$ cat config.mk
export PLATFORM = asap7
export DESIGN_NAME = pmem_burst_adapter
export DESIGN_NICKNAME = d
export VERILOG_FILES = /design/src/rtl/pmem_burst_adapter.sv
export SDC_FILE = /design/constraint.sdc
export NUM_CORES = 1
export LEC_CHECK = 0
export ABC_AREA = 1
export BUFFER_PORTS_ARGS = -buffer_cell BUFx2_ASAP7_75t_R
export CAP_MARGIN = 20
export CORE_MARGIN = 1.5
export CORE_UTILIZATION = 54
export CORNER = TC
export CTS_CLUSTER_SIZE = 8
export DETAILED_ROUTE_END_ITERATION = 7
export PLACE_DENSITY = 0.93
export SKIP_LAST_GASP = 1
export SYNTH_ARGS = -nofsm -noshare
export SYNTH_HDL_FRONTEND = slang
export SYNTH_SLANG_ARGS = --single-unit
$ cat constraint.sdc
# times in ps, capacitances in fF
create_clock -name clk -period 340 [get_ports clk]
set_input_delay 0 -clock clk [delete_from_list [all_inputs] [get_ports clk]]
set_output_delay 0 -clock clk [all_outputs]
set_load 2 [all_outputs]
$ cat src/rtl/pmem_burst_adapter.sv
// Splits 256-bit cache line transfers into four 64-bit memory beats and reassembles read beats.
// Latency: 1 request cycle + 4 beat cycles + 1 DONE cycle; memory stalls (resp_i=0) hold the beat.
module pmem_burst_adapter (
  input  logic         clk,
  input  logic         rst,
  input  logic [255:0] line_i,
  output logic [255:0] line_o,
  input  logic [31:0]  address_i,
  input  logic         read_i,
  input  logic         write_i,
  output logic         resp_o,
  input  logic [63:0]  burst_i,
  output logic [63:0]  burst_o,
  output logic [31:0]  address_o,
  output logic         read_o,
  output logic         write_o,
  input  logic         resp_i
);

  localparam logic [1:0] IDLE  = 2'd0;
  localparam logic [1:0] READ  = 2'd1;
  localparam logic [1:0] WRITE = 2'd2;
  localparam logic [1:0] DONE  = 2'd3;

  logic [1:0]   state;
  logic [1:0]   cnt;
  logic [255:0] buffer;
  logic [31:0]  addr;
  logic [7:0]   beat_lsb;

  assign beat_lsb = {cnt, 6'd0};

  always_ff @(posedge clk) begin
    if (rst) begin
      state  <= IDLE;
      cnt    <= 2'd0;
      buffer <= 256'd0;
      addr   <= 32'd0;
    end else begin
      case (state)
        IDLE: begin
          // write wins when both requests arrive together
          if (write_i) begin
            addr   <= address_i;
            buffer <= line_i;
            cnt    <= 2'd0;
            state  <= WRITE;
          end else if (read_i) begin
            addr  <= address_i;
            cnt   <= 2'd0;
            state <= READ;
          end
        end
        READ: begin
          if (resp_i) begin
            buffer[beat_lsb +: 64] <= burst_i;
            cnt <= cnt + 2'd1;
            if (cnt == 2'd3) state <= DONE;
          end
        end
        WRITE: begin
          if (resp_i) begin
            cnt <= cnt + 2'd1;
            if (cnt == 2'd3) state <= DONE;
          end
        end
        default: state <= IDLE;
      endcase
    end
  end

  assign read_o    = (state == READ);
  assign write_o   = (state == WRITE);
  assign resp_o    = (state == DONE);
  assign address_o = (read_o || write_o) ? {addr[31:5], 5'd0} : 32'd0;
  assign burst_o   = write_o ? buffer[beat_lsb +: 64] : 64'd0;
  assign line_o    = buffer;

endmodule

* Yosys cells after proc, flatten, opt, wreduce, memory -nomap -nowiden
Cells that the tools add are included.
** Word-level totals
- Bits in registers :: 292
- Input bits :: 357
- Output and inout port bits :: 355
- Word-level logic and storage cells :: 45
** Cells by class
- $add $sub $neg :: 2
- Equal/unequal tests :: 9
- Shift-type cells :: 3
- Mux-type cells :: 17
- Reduce and logical (&&, ||, !) cells :: 10
** Operators with widths (number)
- 256-bit 2-to-1 mux :: 2
- 256-bit case mux with 2 select lines :: 1
- 256-bit bitwise mux :: 1
- 64-bit by 10-bit variable shift with 256-bit output (first input constant) :: 1
- 256-bit by 9-bit indexed part select with 64-bit output :: 1
- 64-bit by 10-bit indexed part select with 256-bit output :: 1
- 32-bit 2-to-1 mux :: 3
- 64-bit 2-to-1 mux :: 1
- 2-bit 2-to-1 mux :: 7
- 8-bit negator with 10-bit output :: 1
- 3-bit AND reduction :: 3
- 2-bit case mux with 2 select lines :: 2
- 2-bit == test (second input constant) :: 3
- 2-bit by 1-bit inequality test with 1-bit output (second input constant) :: 3
- 2-bit nonzero test :: 3
- 3-bit inequality test (second input constant) :: 1
- 2-bit by 1-bit adder with 2-bit output (second input constant) :: 1
- 2-bit by 1-bit == test with 1-bit output (second input constant) :: 1
- 2-bit zero test :: 1
- 2-bit inequality test (second input constant) :: 1
- 2-bit AND reduction :: 1
- 2-bit OR reduction :: 1
- 1-bit logical OR :: 1

* Logic depth before layout (Yosys ltp)
Gate-level depths: netlist of run 1.
- Depth in word-level cells :: 5
- Depth in mapped cells :: 9
- Mapped depth without buffers :: 6

* Worst setup path after synthesis of run 1
OpenSTA, ideal clock, no wires.
- Kind :: reg-to-reg
- Start :: register state[0]
- End :: register addr[10]
- Arrival :: 238.6 ps
- Data required time :: 322.3 ps
- Slack :: 83.7 ps
- Cell stages (with the launch flop) :: 9
- Path buffers :: 3
- Path through :: DFFHQNx1 BUFx3 BUFx3 NAND2x2 NOR2x1 INVx2 BUFx3 AOI21x1 OA21x2
** Between the ends
- Cells in the longest elaborated chain, start to end :: 2
** RTL lines
- start: declaration :: RTL line 25 : logic [1:0] state;
- start signal: assignment :: RTL line 35 : state <= IDLE;
- start signal: assignment :: RTL line 47 : state <= WRITE;
- start signal: assignment :: RTL line 51 : state <= READ;
- 2-bit zero test :: RTL line 40 : case (state)
- 2-bit AND reduction (no source line)
- end signal: assignment :: RTL line 44 : addr <= address_i;
- end signal: assignment :: RTL line 49 : addr <= address_i;
- end: declaration :: RTL line 28 : logic [31:0] addr;
Every way passes these cells.
A chain may end at the register's enable or synchronous reset.

* Final worst setup path of run 1
- Start :: register state[0]
- End :: register buffer[195] (netlist: line_o[195])
** Between the ends
- Cells in the longest elaborated chain, start to end :: 3
** RTL lines
- 2-bit by 1-bit == test with 1-bit output or 2-bit zero test (tied branches) :: RTL line 40
- 2-bit by 1-bit inequality test with 1-bit output (no source line) (tied with other cells)
- 3-bit AND reduction (no source line)
- end signal: assignment :: RTL line 45 : buffer <= line_i;
- end signal: indexed assignment :: RTL line 56 : buffer[beat_lsb +: 64] <= burst_i;
- end: declaration :: RTL line 27 : logic [255:0] buffer;
Several ways; a longest one is shown, not always the timed one.

==> results.cfg, run 1 <==
[worst_setup_path]
timing_worst_setup_path_type = reg -> reg
critPathRequiredTime_ps = 421
timing.critical_path.max_delay_family = buffers and inverters
cp-end-kind = register
crit_path_dat_ps = 451
worst-path-buf-inv = 4
critPathMaxFanout = 65
cells_along_the_critical_path = BUFx6f -> BUFx10 -> BUFx4 -> OAI21x1 -> BUFx2 -> OAI21x1 -> OAI21x1 -> NOR2x1
crit_path_start_kind = register
delay_of_the_slowest_critical_path_stage_ps = 75
critical-path-slowest-cell = BUFx4_ASAP7_75t_R
crit_path_frequent_cell = OAI21x1_ASAP7_75t_R

[cts]
cts_root_buf = BUFx8_ASAP7_75t_R
deepest_clock_path_buffer_count = 3
cts.reportedPaths.clkPinSlew_ps = 11
clk-insertion-delay-late_ps = 92
cts_buffers = 41
cts_htree_levels = 2
clock_tree_from_tritoncts = built
clkSinkCount = 287

[timing]
tightest_slew_ps = 181.1
unrepaired_setup_endpoints_after_global_routing = true
setup_ws_ps = -30.02
timing.fmax_ghz = 2.703
maxSlewHeadroom_pct = 43.39
setup-tns-final_ps = -876.5
timing_max_transition_violations_final = 0
final_hold_viol_count = 1
min_period_over_period_pct = 108.8
finalClockSkew_ps = 8.454
min_period_ps = 370.0
setup-violations-final = 110
hold_slack_ps = -0.6875

[cells_and_area]
final_cell_area_sq_um = 466.7
final-instance-count-excl-fill = 4469
diodes = 0
syn_to_final_growth_pct = 55.02
finalNetCount = 4638
layout-drive-gt1-share_pct = 56.86

[place]
dp.cells = 3195
routabilityCongestion = 0.6426
dpl.hpwl_mm = 7.370
dpl_cell_area_sq_um = 351.5
count_of_input_and_output_buffers = 701

[floorplan]
initial_core_util_pct = 54.31
floorplan.io_pins = 712
fp.dieArea_sq_um = 708.1
die-width_um = 26.61
core_area_sq_um = 554.3
die_h_um = 26.61
floorplan.rows = 87

[grt]
grt.overflow.total = 0
grt_start_max_net_pins = 147
grt_use_total_pct = 20.49
via_count_of_the_first_global_routing_pass = 29790
grt_first_pass_wirelength_mm = 17.94

[synthesis]
synth.ff_latch_count = 287
yosys_warnings = 1
post_synth_most_frequent_cells = OAI21x1_ASAP7_75t_R, DFFHQNx1_ASAP7_75t_R, INVx1_ASAP7_75t_R
synth-async-reset-ratio_pct = 0
syn-mean-instance-area_sq_um = 0.1227
syn-instance-count = 2453
ys.flop_type = DFFHQNx1_ASAP7_75t_R
seq_area_frac_synth_pct = 27.80
synth.cell_area_sq_um = 301.1
netlist-cell-type-count = 24
yosysTopAreaCell = OAI21x1_ASAP7_75t_R
ys_top_cells_by_area = OAI21x1_ASAP7_75t_R, DFFHQNx1_ASAP7_75t_R, AND2x2_ASAP7_75t_R, NOR2x1_ASAP7_75t_R, AOI22x1_ASAP7_75t_R
synthMostInstantiatedCell = OAI21x1_ASAP7_75t_R
synth_largest_type_area_fraction_pct = 30.18

[drt]
drtAntennaViolNets = 0
drt_pre_antenna_iters = 6
route.detailed.vias_per_inst = 8.440
drc_violations = 0
first_iter_violations = 932
wire_per_inst_um = 3.646
drt_wl_total_mm = 16.30
num_vias = 37720

[run]
cap_violations = 0

[status]
status = complete, but fails checks
violations = negative hold slack, negative setup slack

[power_and_ir_drop]
static_power_due_to_leakage_nw = 420.4
peakVddDrop_mv = 13.32
power_density_nw_per_um2 = 22260

[worst_hold_path]
min-delay-path-class = in -> reg
## worst min-delay path: stages
cell	delay (ps)
BUFx2_ASAP7_75t_R	13
BUFx2_ASAP7_75t_R	17
NAND3x1_ASAP7_75t_R	23
OAI21x1_ASAP7_75t_R	19
OAI21x1_ASAP7_75t_R	8
NOR2x1_ASAP7_75t_R	8
## flip-flops by register name, summed over array words and instances (netlist names)
signal,cells
state,2
addr,27
cnt,2
line_o,256
## cell usage in the layout, fill, tap and decap left out, types with 9 or more instances in the layout
cell,count
BUFx16f_ASAP7_75t_R,50
AOI21x1_ASAP7_75t_R,95
INVx1_ASAP7_75t_R,259
NOR2x2_ASAP7_75t_R,59
DFFHQNx1_ASAP7_75t_R,283
BUFx8_ASAP7_75t_R,9
NOR2x1_ASAP7_75t_R,235
BUFx12f_ASAP7_75t_R,20
NAND3x1_ASAP7_75t_R,58
AOI22x1_ASAP7_75t_R,128
BUFx3_ASAP7_75t_R,104
BUFx6f_ASAP7_75t_R,40
OAI21x1_ASAP7_75t_R,779
AND2x2_ASAP7_75t_R,249
BUFx2_ASAP7_75t_R,1827
OA21x2_ASAP7_75t_R,27
## final timing paths
path,start,to,slack [ps],depth (start not counted)
setup / recovery,state[0]$_SDFFE_PP0P_,line_o[195]$_SDFFE_PP0P_,-30,8
hold / removal,burst_i[48],line_o[240]$_SDFFE_PP0P_,-0.7,6
setup reg to reg,state[0]$_SDFFE_PP0P_,line_o[195]$_SDFFE_PP0P_,-30,8
hold reg to reg,line_o[89]$_SDFFE_PP0P_,line_o[89]$_SDFFE_PP0P_,71,2
## metrics by stage
step	utilization, %	worst slack (ps)	hold slack (ps)	power [mW]
5_1_grt	84.20	-31.25	-1.261	10.46
3_3_place_gp	63.41	3.044	27.36	7.396
4_1_cts	74.79	-6.701	-52.19	9.132
2_1_floorplan	-	83.73	10.84	6.326
3_5_place_dp	63.41	-12.49	27.56	7.484
6_report	84.20	-30.02	-0.6875	10.39
## cell families (layout without fill, tap and decap cells)
family          Yosys count  after routing  share of synthesized area, %
compound gates         1029           1029                         40.98
simple gates            632            632                         20.98
other cells               1              5                       0.01453
buf+inv                 504           2342                         10.23
flops                   287            287                         27.80
## power breakdown
part           internal, mW  leakage, nW  switching, mW  total [mW]
Sequential             1.83         65.3          0.333        2.16
Combinational          2.80          334           4.12        6.92
Clock                 0.814         20.7          0.496        1.31
## routing by layer
layer	GRT usage, %	vias up	wire length, um
M1	-	11740	-
M2	38.33	18250	3674
M3	42.62	5829	7521
M4	9.274	1784	3062
M5	9.884	68	1899
M6	0.1138	46	36
M7	0.1503	-	101
## final cells by class
type | instances | area (sq um)
multi-input cells | 1661 | 188.5
repair buffers | 2015 | 163.2
fillers | 1320 | 87.60
flip-flops and latches | 287 | 83.78
clock buffers | 57 | 13.59
inverters | 269 | 12.26
well taps | 174 | 5.074
tie cells | 5 | 0.2187
repair inverters | 1 | 0.1166
## what timing repair did
| item | 4_1_cts | 5_1_grt |
|---|---|---|
| hold endpoints to repair | 287 | 255 |
| setup buffers | 8 | 32 |
| hold buffers | 653 | 502 |
| resized for setup | 34 | 137 |
| gates cloned | 0 | 28 |
| pin swaps | 34 | 47 |
| setup endpoints to repair | 148 | 338 |
Power figures use the tool's default switching activity.
==> inputs of run 2 (changes only) <==
--- a/config.mk
+++ b/config.mk
@@ -9,11 +9,11 @@
 export BUFFER_PORTS_ARGS = -buffer_cell BUFx2_ASAP7_75t_R
 export CAP_MARGIN = 20
 export CORE_MARGIN = 1.5
-export CORE_UTILIZATION = 54
+export CORE_UTILIZATION = 50
 export CORNER = TC
 export CTS_CLUSTER_SIZE = 8
 export DETAILED_ROUTE_END_ITERATION = 7
-export PLACE_DENSITY = 0.93
+export PLACE_DENSITY_LB_ADDON = 0.12
 export SKIP_LAST_GASP = 1
 export SYNTH_ARGS = -nofsm -noshare
 export SYNTH_HDL_FRONTEND = slang
==> results.cfg, run 2 (synthesis results as in run 1) <==
[status]
status = complete, but fails checks
violations = negative setup slack

[place]
count_of_input_and_output_buffers = 701
dpl.hpwl_mm = 7.335
routabilityCongestion = 0.6108

[floorplan]
initial_core_util_pct = 50.54
fp.dieArea_sq_um = 758.3
core_area_sq_um = 595.7
floorplan.rows = 90
die_h_um = 27.54
floorplan.io_pins = 712
die-width_um = 27.54

[worst_setup_path]
delay_of_the_slowest_critical_path_stage_ps = 80
critical_path.reg2reg.endpoint = line_o[162]$_SDFFE_PP0P_
crit_path_start_kind = register
critical-path-slowest-cell = NAND3x1_ASAP7_75t_R
cells_along_the_critical_path = BUFx6f -> BUFx3 -> BUFx6f -> NAND3x1 -> OAI21x1 -> BUFx2 -> OAI21x1 -> BUFx2 -> NOR2x1
crit_path_dat_ps = 454
register_to_register_path_setup_slack_ps = -33
critPathRequiredTime_ps = 422
timing_worst_setup_path_type = reg -> reg
reg2reg_from = state[1]$_SDFFE_PP0P_
cp-end-kind = register
critPathMaxFanout = 42
reg2regPathDepth = 9

[timing]
min_period_ps = 372.7
unrepaired_setup_endpoints_after_global_routing = true
min_period_over_period_pct = 109.6
setup-violations-final = 189
timing_max_transition_violations_final = 0
tightest_slew_ps = 266.5
final_hold_viol_count = 0
hold_slack_ps = 0.8945
finalClockSkew_ps = 7.779
timing.fmax_ghz = 2.683
maxSlewHeadroom_pct = 16.73
setup_ws_ps = -32.71
setup-tns-final_ps = -2337

[drt]
drt-m2-wl_mm = 3.619
drt_wl_total_mm = 12.77
drc_violations = 0
wire_per_inst_um = 2.778
num_vias = 33730
dr_wl_m4_mm = 1.984
wl_m3_mm = 6.353
drtAntennaViolNets = 0
drt_pre_antenna_iters = 4
route.detailed.vias_per_inst = 7.338
first_iter_violations = 600

[worst_hold_path]
hold-path-cell-count = 6
hold_path_end = line_o[220]$_SDFFE_PP0P_
min-delay-path-class = in -> reg
hold_path.startpoint = burst_i[28]

[grt]
grt_first_pass_wirelength_mm = 15.50
grt_start_max_net_pins = 101
via_count_of_the_first_global_routing_pass = 26940
grt.overflow.total = 0
grt_use_total_pct = 16.05

[cells_and_area]
diodes = 0
largest_reg_flops = 256
finalNetCount = 4764
most_frequent_standard_cell_in_the_layout_excluding_fill_and_tap_cells = BUFx2_ASAP7_75t_R
layout_common_cells = BUFx2_ASAP7_75t_R, OAI21x1_ASAP7_75t_R, DFFHQNx1_ASAP7_75t_R
syn_to_final_growth_pct = 57.65
layout-drive-gt1-share_pct = 58.29

[cts]
cts_root_buf = BUFx8_ASAP7_75t_R
clk-insertion-delay-late_ps = 93
clkSinkCount = 287
deepest_clock_path_buffer_count = 3
clock_tree_from_tritoncts = built
cts_htree_levels = 2
cts_buffers = 41
cts.reportedPaths.clkPinSlew_ps = 11

[power_and_ir_drop]
static_power_due_to_leakage_nw = 424.9
power_density_nw_per_um2 = 21130
peakVddDrop_mv = 10.05

[run]
cap_violations = 0
-- run 2: worst max-delay path by stage --
stage / startpoint / to / slack [ps] / cells after the start
after global placement: state[1]$_SDFFE_PP0P_ / addr[12]$_SDFFE_PP0P_ / 19 / 6
final: state[1]$_SDFFE_PP0P_ / line_o[162]$_SDFFE_PP0P_ / -33 / 9
after CTS: cnt[0]$_SDFFE_PP0P_ / burst_o[63] / -2 / 6
after floorplan: state[0]$_SDFFE_PP0P_ / addr[10]$_SDFFE_PP0P_ / 84 / 8
after detailed placement: state[1]$_SDFFE_PP0P_ / addr[25]$_SDFFE_PP0P_ / 14 / 6
after global routing: state[1]$_SDFFE_PP0P_ / line_o[162]$_SDFFE_PP0P_ / -34 / 9
-- run 2: cell type report --
cell class | count | area (sq um)
multi-input cells | 1661 | 189.5
repair buffers | 2141 | 169.7
fillers | 2308 | 121.1
flip-flops and latches | 287 | 83.78
clock buffers | 51 | 13.65
inverters | 269 | 12.32
well taps | 180 | 5.249
tie cells | 5 | 0.2187
clock inverters | 1 | 0.1458
repair inverters | 1 | 0.08748
-- run 2: where the power goes --
group	switching [mW]	leakage, nW	total [mW]	internal, mW
combinational	3.79	338	6.61	2.82
clock	0.470	21.4	1.30	0.832
sequential	0.287	65.3	2.11	1.83
total	4.55	425	10.0	5.48
-- run 2: timing repair --
| item | CTS | global route |
|---|---|---|
| setup buffers | 13 | 27 |
| resized for setup | 42 | 146 |
| endpoints found under the hold margin | 287 | 230 |
| gates cloned | 1 | 15 |
| pin swaps | 3 | 77 |
| hold buffers | 649 | 684 |
| setup endpoints to repair | 91 | 279 |
-- run 2: stage by stage --
stage               setup slack, ps  instance area (sq um)  utilization [%]  power (mW)  cells
global placement              18.72                  349.2            58.61       7.352   3169
global route                 -34.26                  474.6            79.67       10.25   4596
CTS                          -2.182                  413.3            69.38       9.149   3884
floorplan                     83.73                  301.2                -       6.326   2457
finish                       -32.71                  474.6            79.67       10.03   4596
detailed placement            14.20                  349.2            58.61       7.396   3169
-- run 2: worst max-delay path: cells and delay by family, from the launching register on --
kind,cells,cell delay [ps]
and+or+nand+nor,2,89
DFF,1,71
AOI/OAI and AO/OA,2,30
buffers and inverters,5,121
-- run 2: routing by layer --
| layer | global-route usage [%] | vias up | part of all wire [%] |
|---|---|---|---|
| M7 | 0 | - | 0 |
| M6 | 0.1050 | 0 | 0.094 |
| M5 | 5.218 | 6 | 6.2 |
| M4 | 6.998 | 745 | 16 |
| M3 | 32.12 | 3380 | 50 |
| M2 | 34.04 | 17610 | 28 |
| M1 | - | 11990 | - |
==> inputs of run 3 (changes only) <==
--- a/config.mk
+++ b/config.mk
@@ -8,8 +8,10 @@
 export ABC_AREA = 1
 export BUFFER_PORTS_ARGS = -buffer_cell BUFx2_ASAP7_75t_R
 export CAP_MARGIN = 20
+export CELL_PAD_IN_SITES_DETAIL_PLACEMENT = 0
+export CELL_PAD_IN_SITES_GLOBAL_PLACEMENT = 1
 export CORE_MARGIN = 1.5
-export CORE_UTILIZATION = 50
+export CORE_UTILIZATION = 41
 export CORNER = TC
 export CTS_CLUSTER_SIZE = 8
 export DETAILED_ROUTE_END_ITERATION = 7
==> results.cfg, run 3 (synthesis results as in run 1) <==
[status]
status = complete, but fails checks
violations = negative setup slack

[cts]
cts_buffers = 41
clk-insertion-delay-late_ps = 92
clkSinkCount = 287
clock_tree_from_tritoncts = built
cts_root_buf = BUFx8_ASAP7_75t_R
deepest_clock_path_buffer_count = 3
cts_htree_levels = 2
cts.reportedPaths.clkPinSlew_ps = 10

[cells_and_area]
layout_common_cells = BUFx2_ASAP7_75t_R, OAI21x1_ASAP7_75t_R, DFFHQNx1_ASAP7_75t_R
most_frequent_standard_cell_in_the_layout_excluding_fill_and_tap_cells = BUFx2_ASAP7_75t_R
syn_to_final_growth_pct = 58.25
fillCellCount = 3813
layout-drive-gt1-share_pct = 58.21
final-instance-count-excl-fill = 4692
largest_reg_flops = 256
finalNetCount = 4792
final_core_util_pct = 65.88
diodes = 0
final_cell_area_sq_um = 476.4

[drt]
first_iter_violations = 438
route.detailed.vias_per_inst = 6.971
dr_wl_m4_mm = 1.627
wl_m3_mm = 5.797
drc_violations = 0
wire_per_inst_um = 2.575
drtAntennaViolNets = 0
num_vias = 32710
drt-m2-wl_mm = 4.026
drt_wl_total_mm = 12.08
drt_pre_antenna_iters = 5

[place]
routabilityCongestion = 0.5797
count_of_input_and_output_buffers = 701
dp.cells = 3228
dpl_cell_area_sq_um = 350.4
dp_slack_ps = 3.703
dpl.hpwl_mm = 7.689

[worst_setup_path]
timing_worst_setup_path_type = reg -> reg
cp-end-kind = register
critPathMaxFanout = 90
critPathRequiredTime_ps = 414
crit_path_dat_ps = 456
crit_path_start_kind = register

[floorplan]
floorplan.rows = 99
die-width_um = 30.10
core_area_sq_um = 723.2
floorplan.io_pins = 712
die_h_um = 30.10
initial_core_util_pct = 41.63
fp.dieArea_sq_um = 905.8

[timing]
setup_ws_ps = -42.22
timing.fmax_ghz = 2.616
unrepaired_setup_endpoints_after_global_routing = true
tightest_slew_ps = 314.4
min_period_ps = 382.2
setup-violations-final = 137
finalClockSkew_ps = 7.689
maxSlewHeadroom_pct = 1.735
final_hold_viol_count = 0
min_period_over_period_pct = 112.4
timing_max_transition_violations_final = 0
hold_slack_ps = 0.6148
setup-tns-final_ps = -1919

[worst_hold_path]
min-delay-path-class = in -> reg

[grt]
grt_first_pass_wirelength_mm = 15.95
grt_use_total_pct = 14.09
grt.overflow.total = 0
grt_start_max_net_pins = 130
via_count_of_the_first_global_routing_pass = 27000

[power_and_ir_drop]
p_int_mw = 5.396
peakVddDrop_mv = 9.888
power.share.combinational_pct = 65.5
power_frac_clock_pct = 13.3
p_seq_share_pct = 21.2
static_power_due_to_leakage_nw = 421.2
post-layout-total-power_mw = 9.808
p_switching_mw = 4.412
power.share.switching_pct = 44.98
power_density_nw_per_um2 = 20590

[run]
cap_violations = 0
[run 3: layout make-up]
cell class | count | area [sq um] | area share (%)
Multi-Input combinational cell | 1661 | 188.5 | 39.57
Tie cell | 5 | 0.2187 | 0.04590
Tap cell | 248 | 7.232 | 1.518
Timing Repair inverter | 1 | 0.08748 | 0.01836
Timing Repair Buffer | 2169 | 170.5 | 35.79
Clock inverter | 1 | 0.1458 | 0.03060
Clock buffer | 51 | 13.65 | 2.864
Inverter | 269 | 12.31 | 2.583
Sequential cell | 287 | 83.78 | 17.58
[run 3: worst max-delay path: stages (launching register included)]
cell,delay [ps]
DFFHQNx2_ASAP7_75t_R,66
BUFx3_ASAP7_75t_R,28
NAND2x2_ASAP7_75t_R,16
BUFx3_ASAP7_75t_R,27
BUFx3_ASAP7_75t_R,24
NAND2x1_ASAP7_75t_R,16
OAI21x1_ASAP7_75t_R,22
BUFx24_ASAP7_75t_R,39
AND2x2_ASAP7_75t_R,54
NOR2x1_ASAP7_75t_R,12
[run 3: what timing repair did]
action	in CTS	in global routing
gates cloned	5	14
resized for setup	59	67
endpoints found under the setup margin	89	334
setup buffers	19	33
hold buffers	663	678
pin swaps	5	29
endpoints found under the hold margin	287	247
[run 3: final timing paths]
| kind | startpoint | cells past startpoint | slack [ps] | end |
|---|---|---|---|---|
| hold / removal | line_i[105] | 8 | 0.6 | line_o[105]$_SDFFE_PP0P_ |
| setup reg to reg | cnt[0]$_SDFFE_PP0P_ | 9 | -42 | line_o[37]$_SDFFE_PP0P_ |
| setup / recovery | cnt[0]$_SDFFE_PP0P_ | 9 | -42 | line_o[37]$_SDFFE_PP0P_ |
| hold reg to reg | line_o[176]$_SDFFE_PP0P_ | 2 | 69 | line_o[176]$_SDFFE_PP0P_ |
[run 3: power groups by stage]
stage | sequential (mW) | clock (mW) | combinational, mW
2_1_floorplan | 2.05 | 0 | 4.28
3_3_place_gp | 2.10 | 0 | 5.27
3_5_place_dp | 2.11 | 0 | 5.30
4_1_cts | 2.08 | 1.31 | 5.80
5_1_grt | 2.11 | 1.34 | 6.66
6_report | 2.08 | 1.30 | 6.42
[run 3: per-layer routing]
layer  up-vias  global-route usage, %  share of wire, %
M7           -                0.05549                 0
M6           0               0.006745                 0
M5           2                  4.738               5.2
M4         547                  6.104                13
M3        2602                  27.76                48
M2       17510                  30.37                33
M1       12040                      -                 -
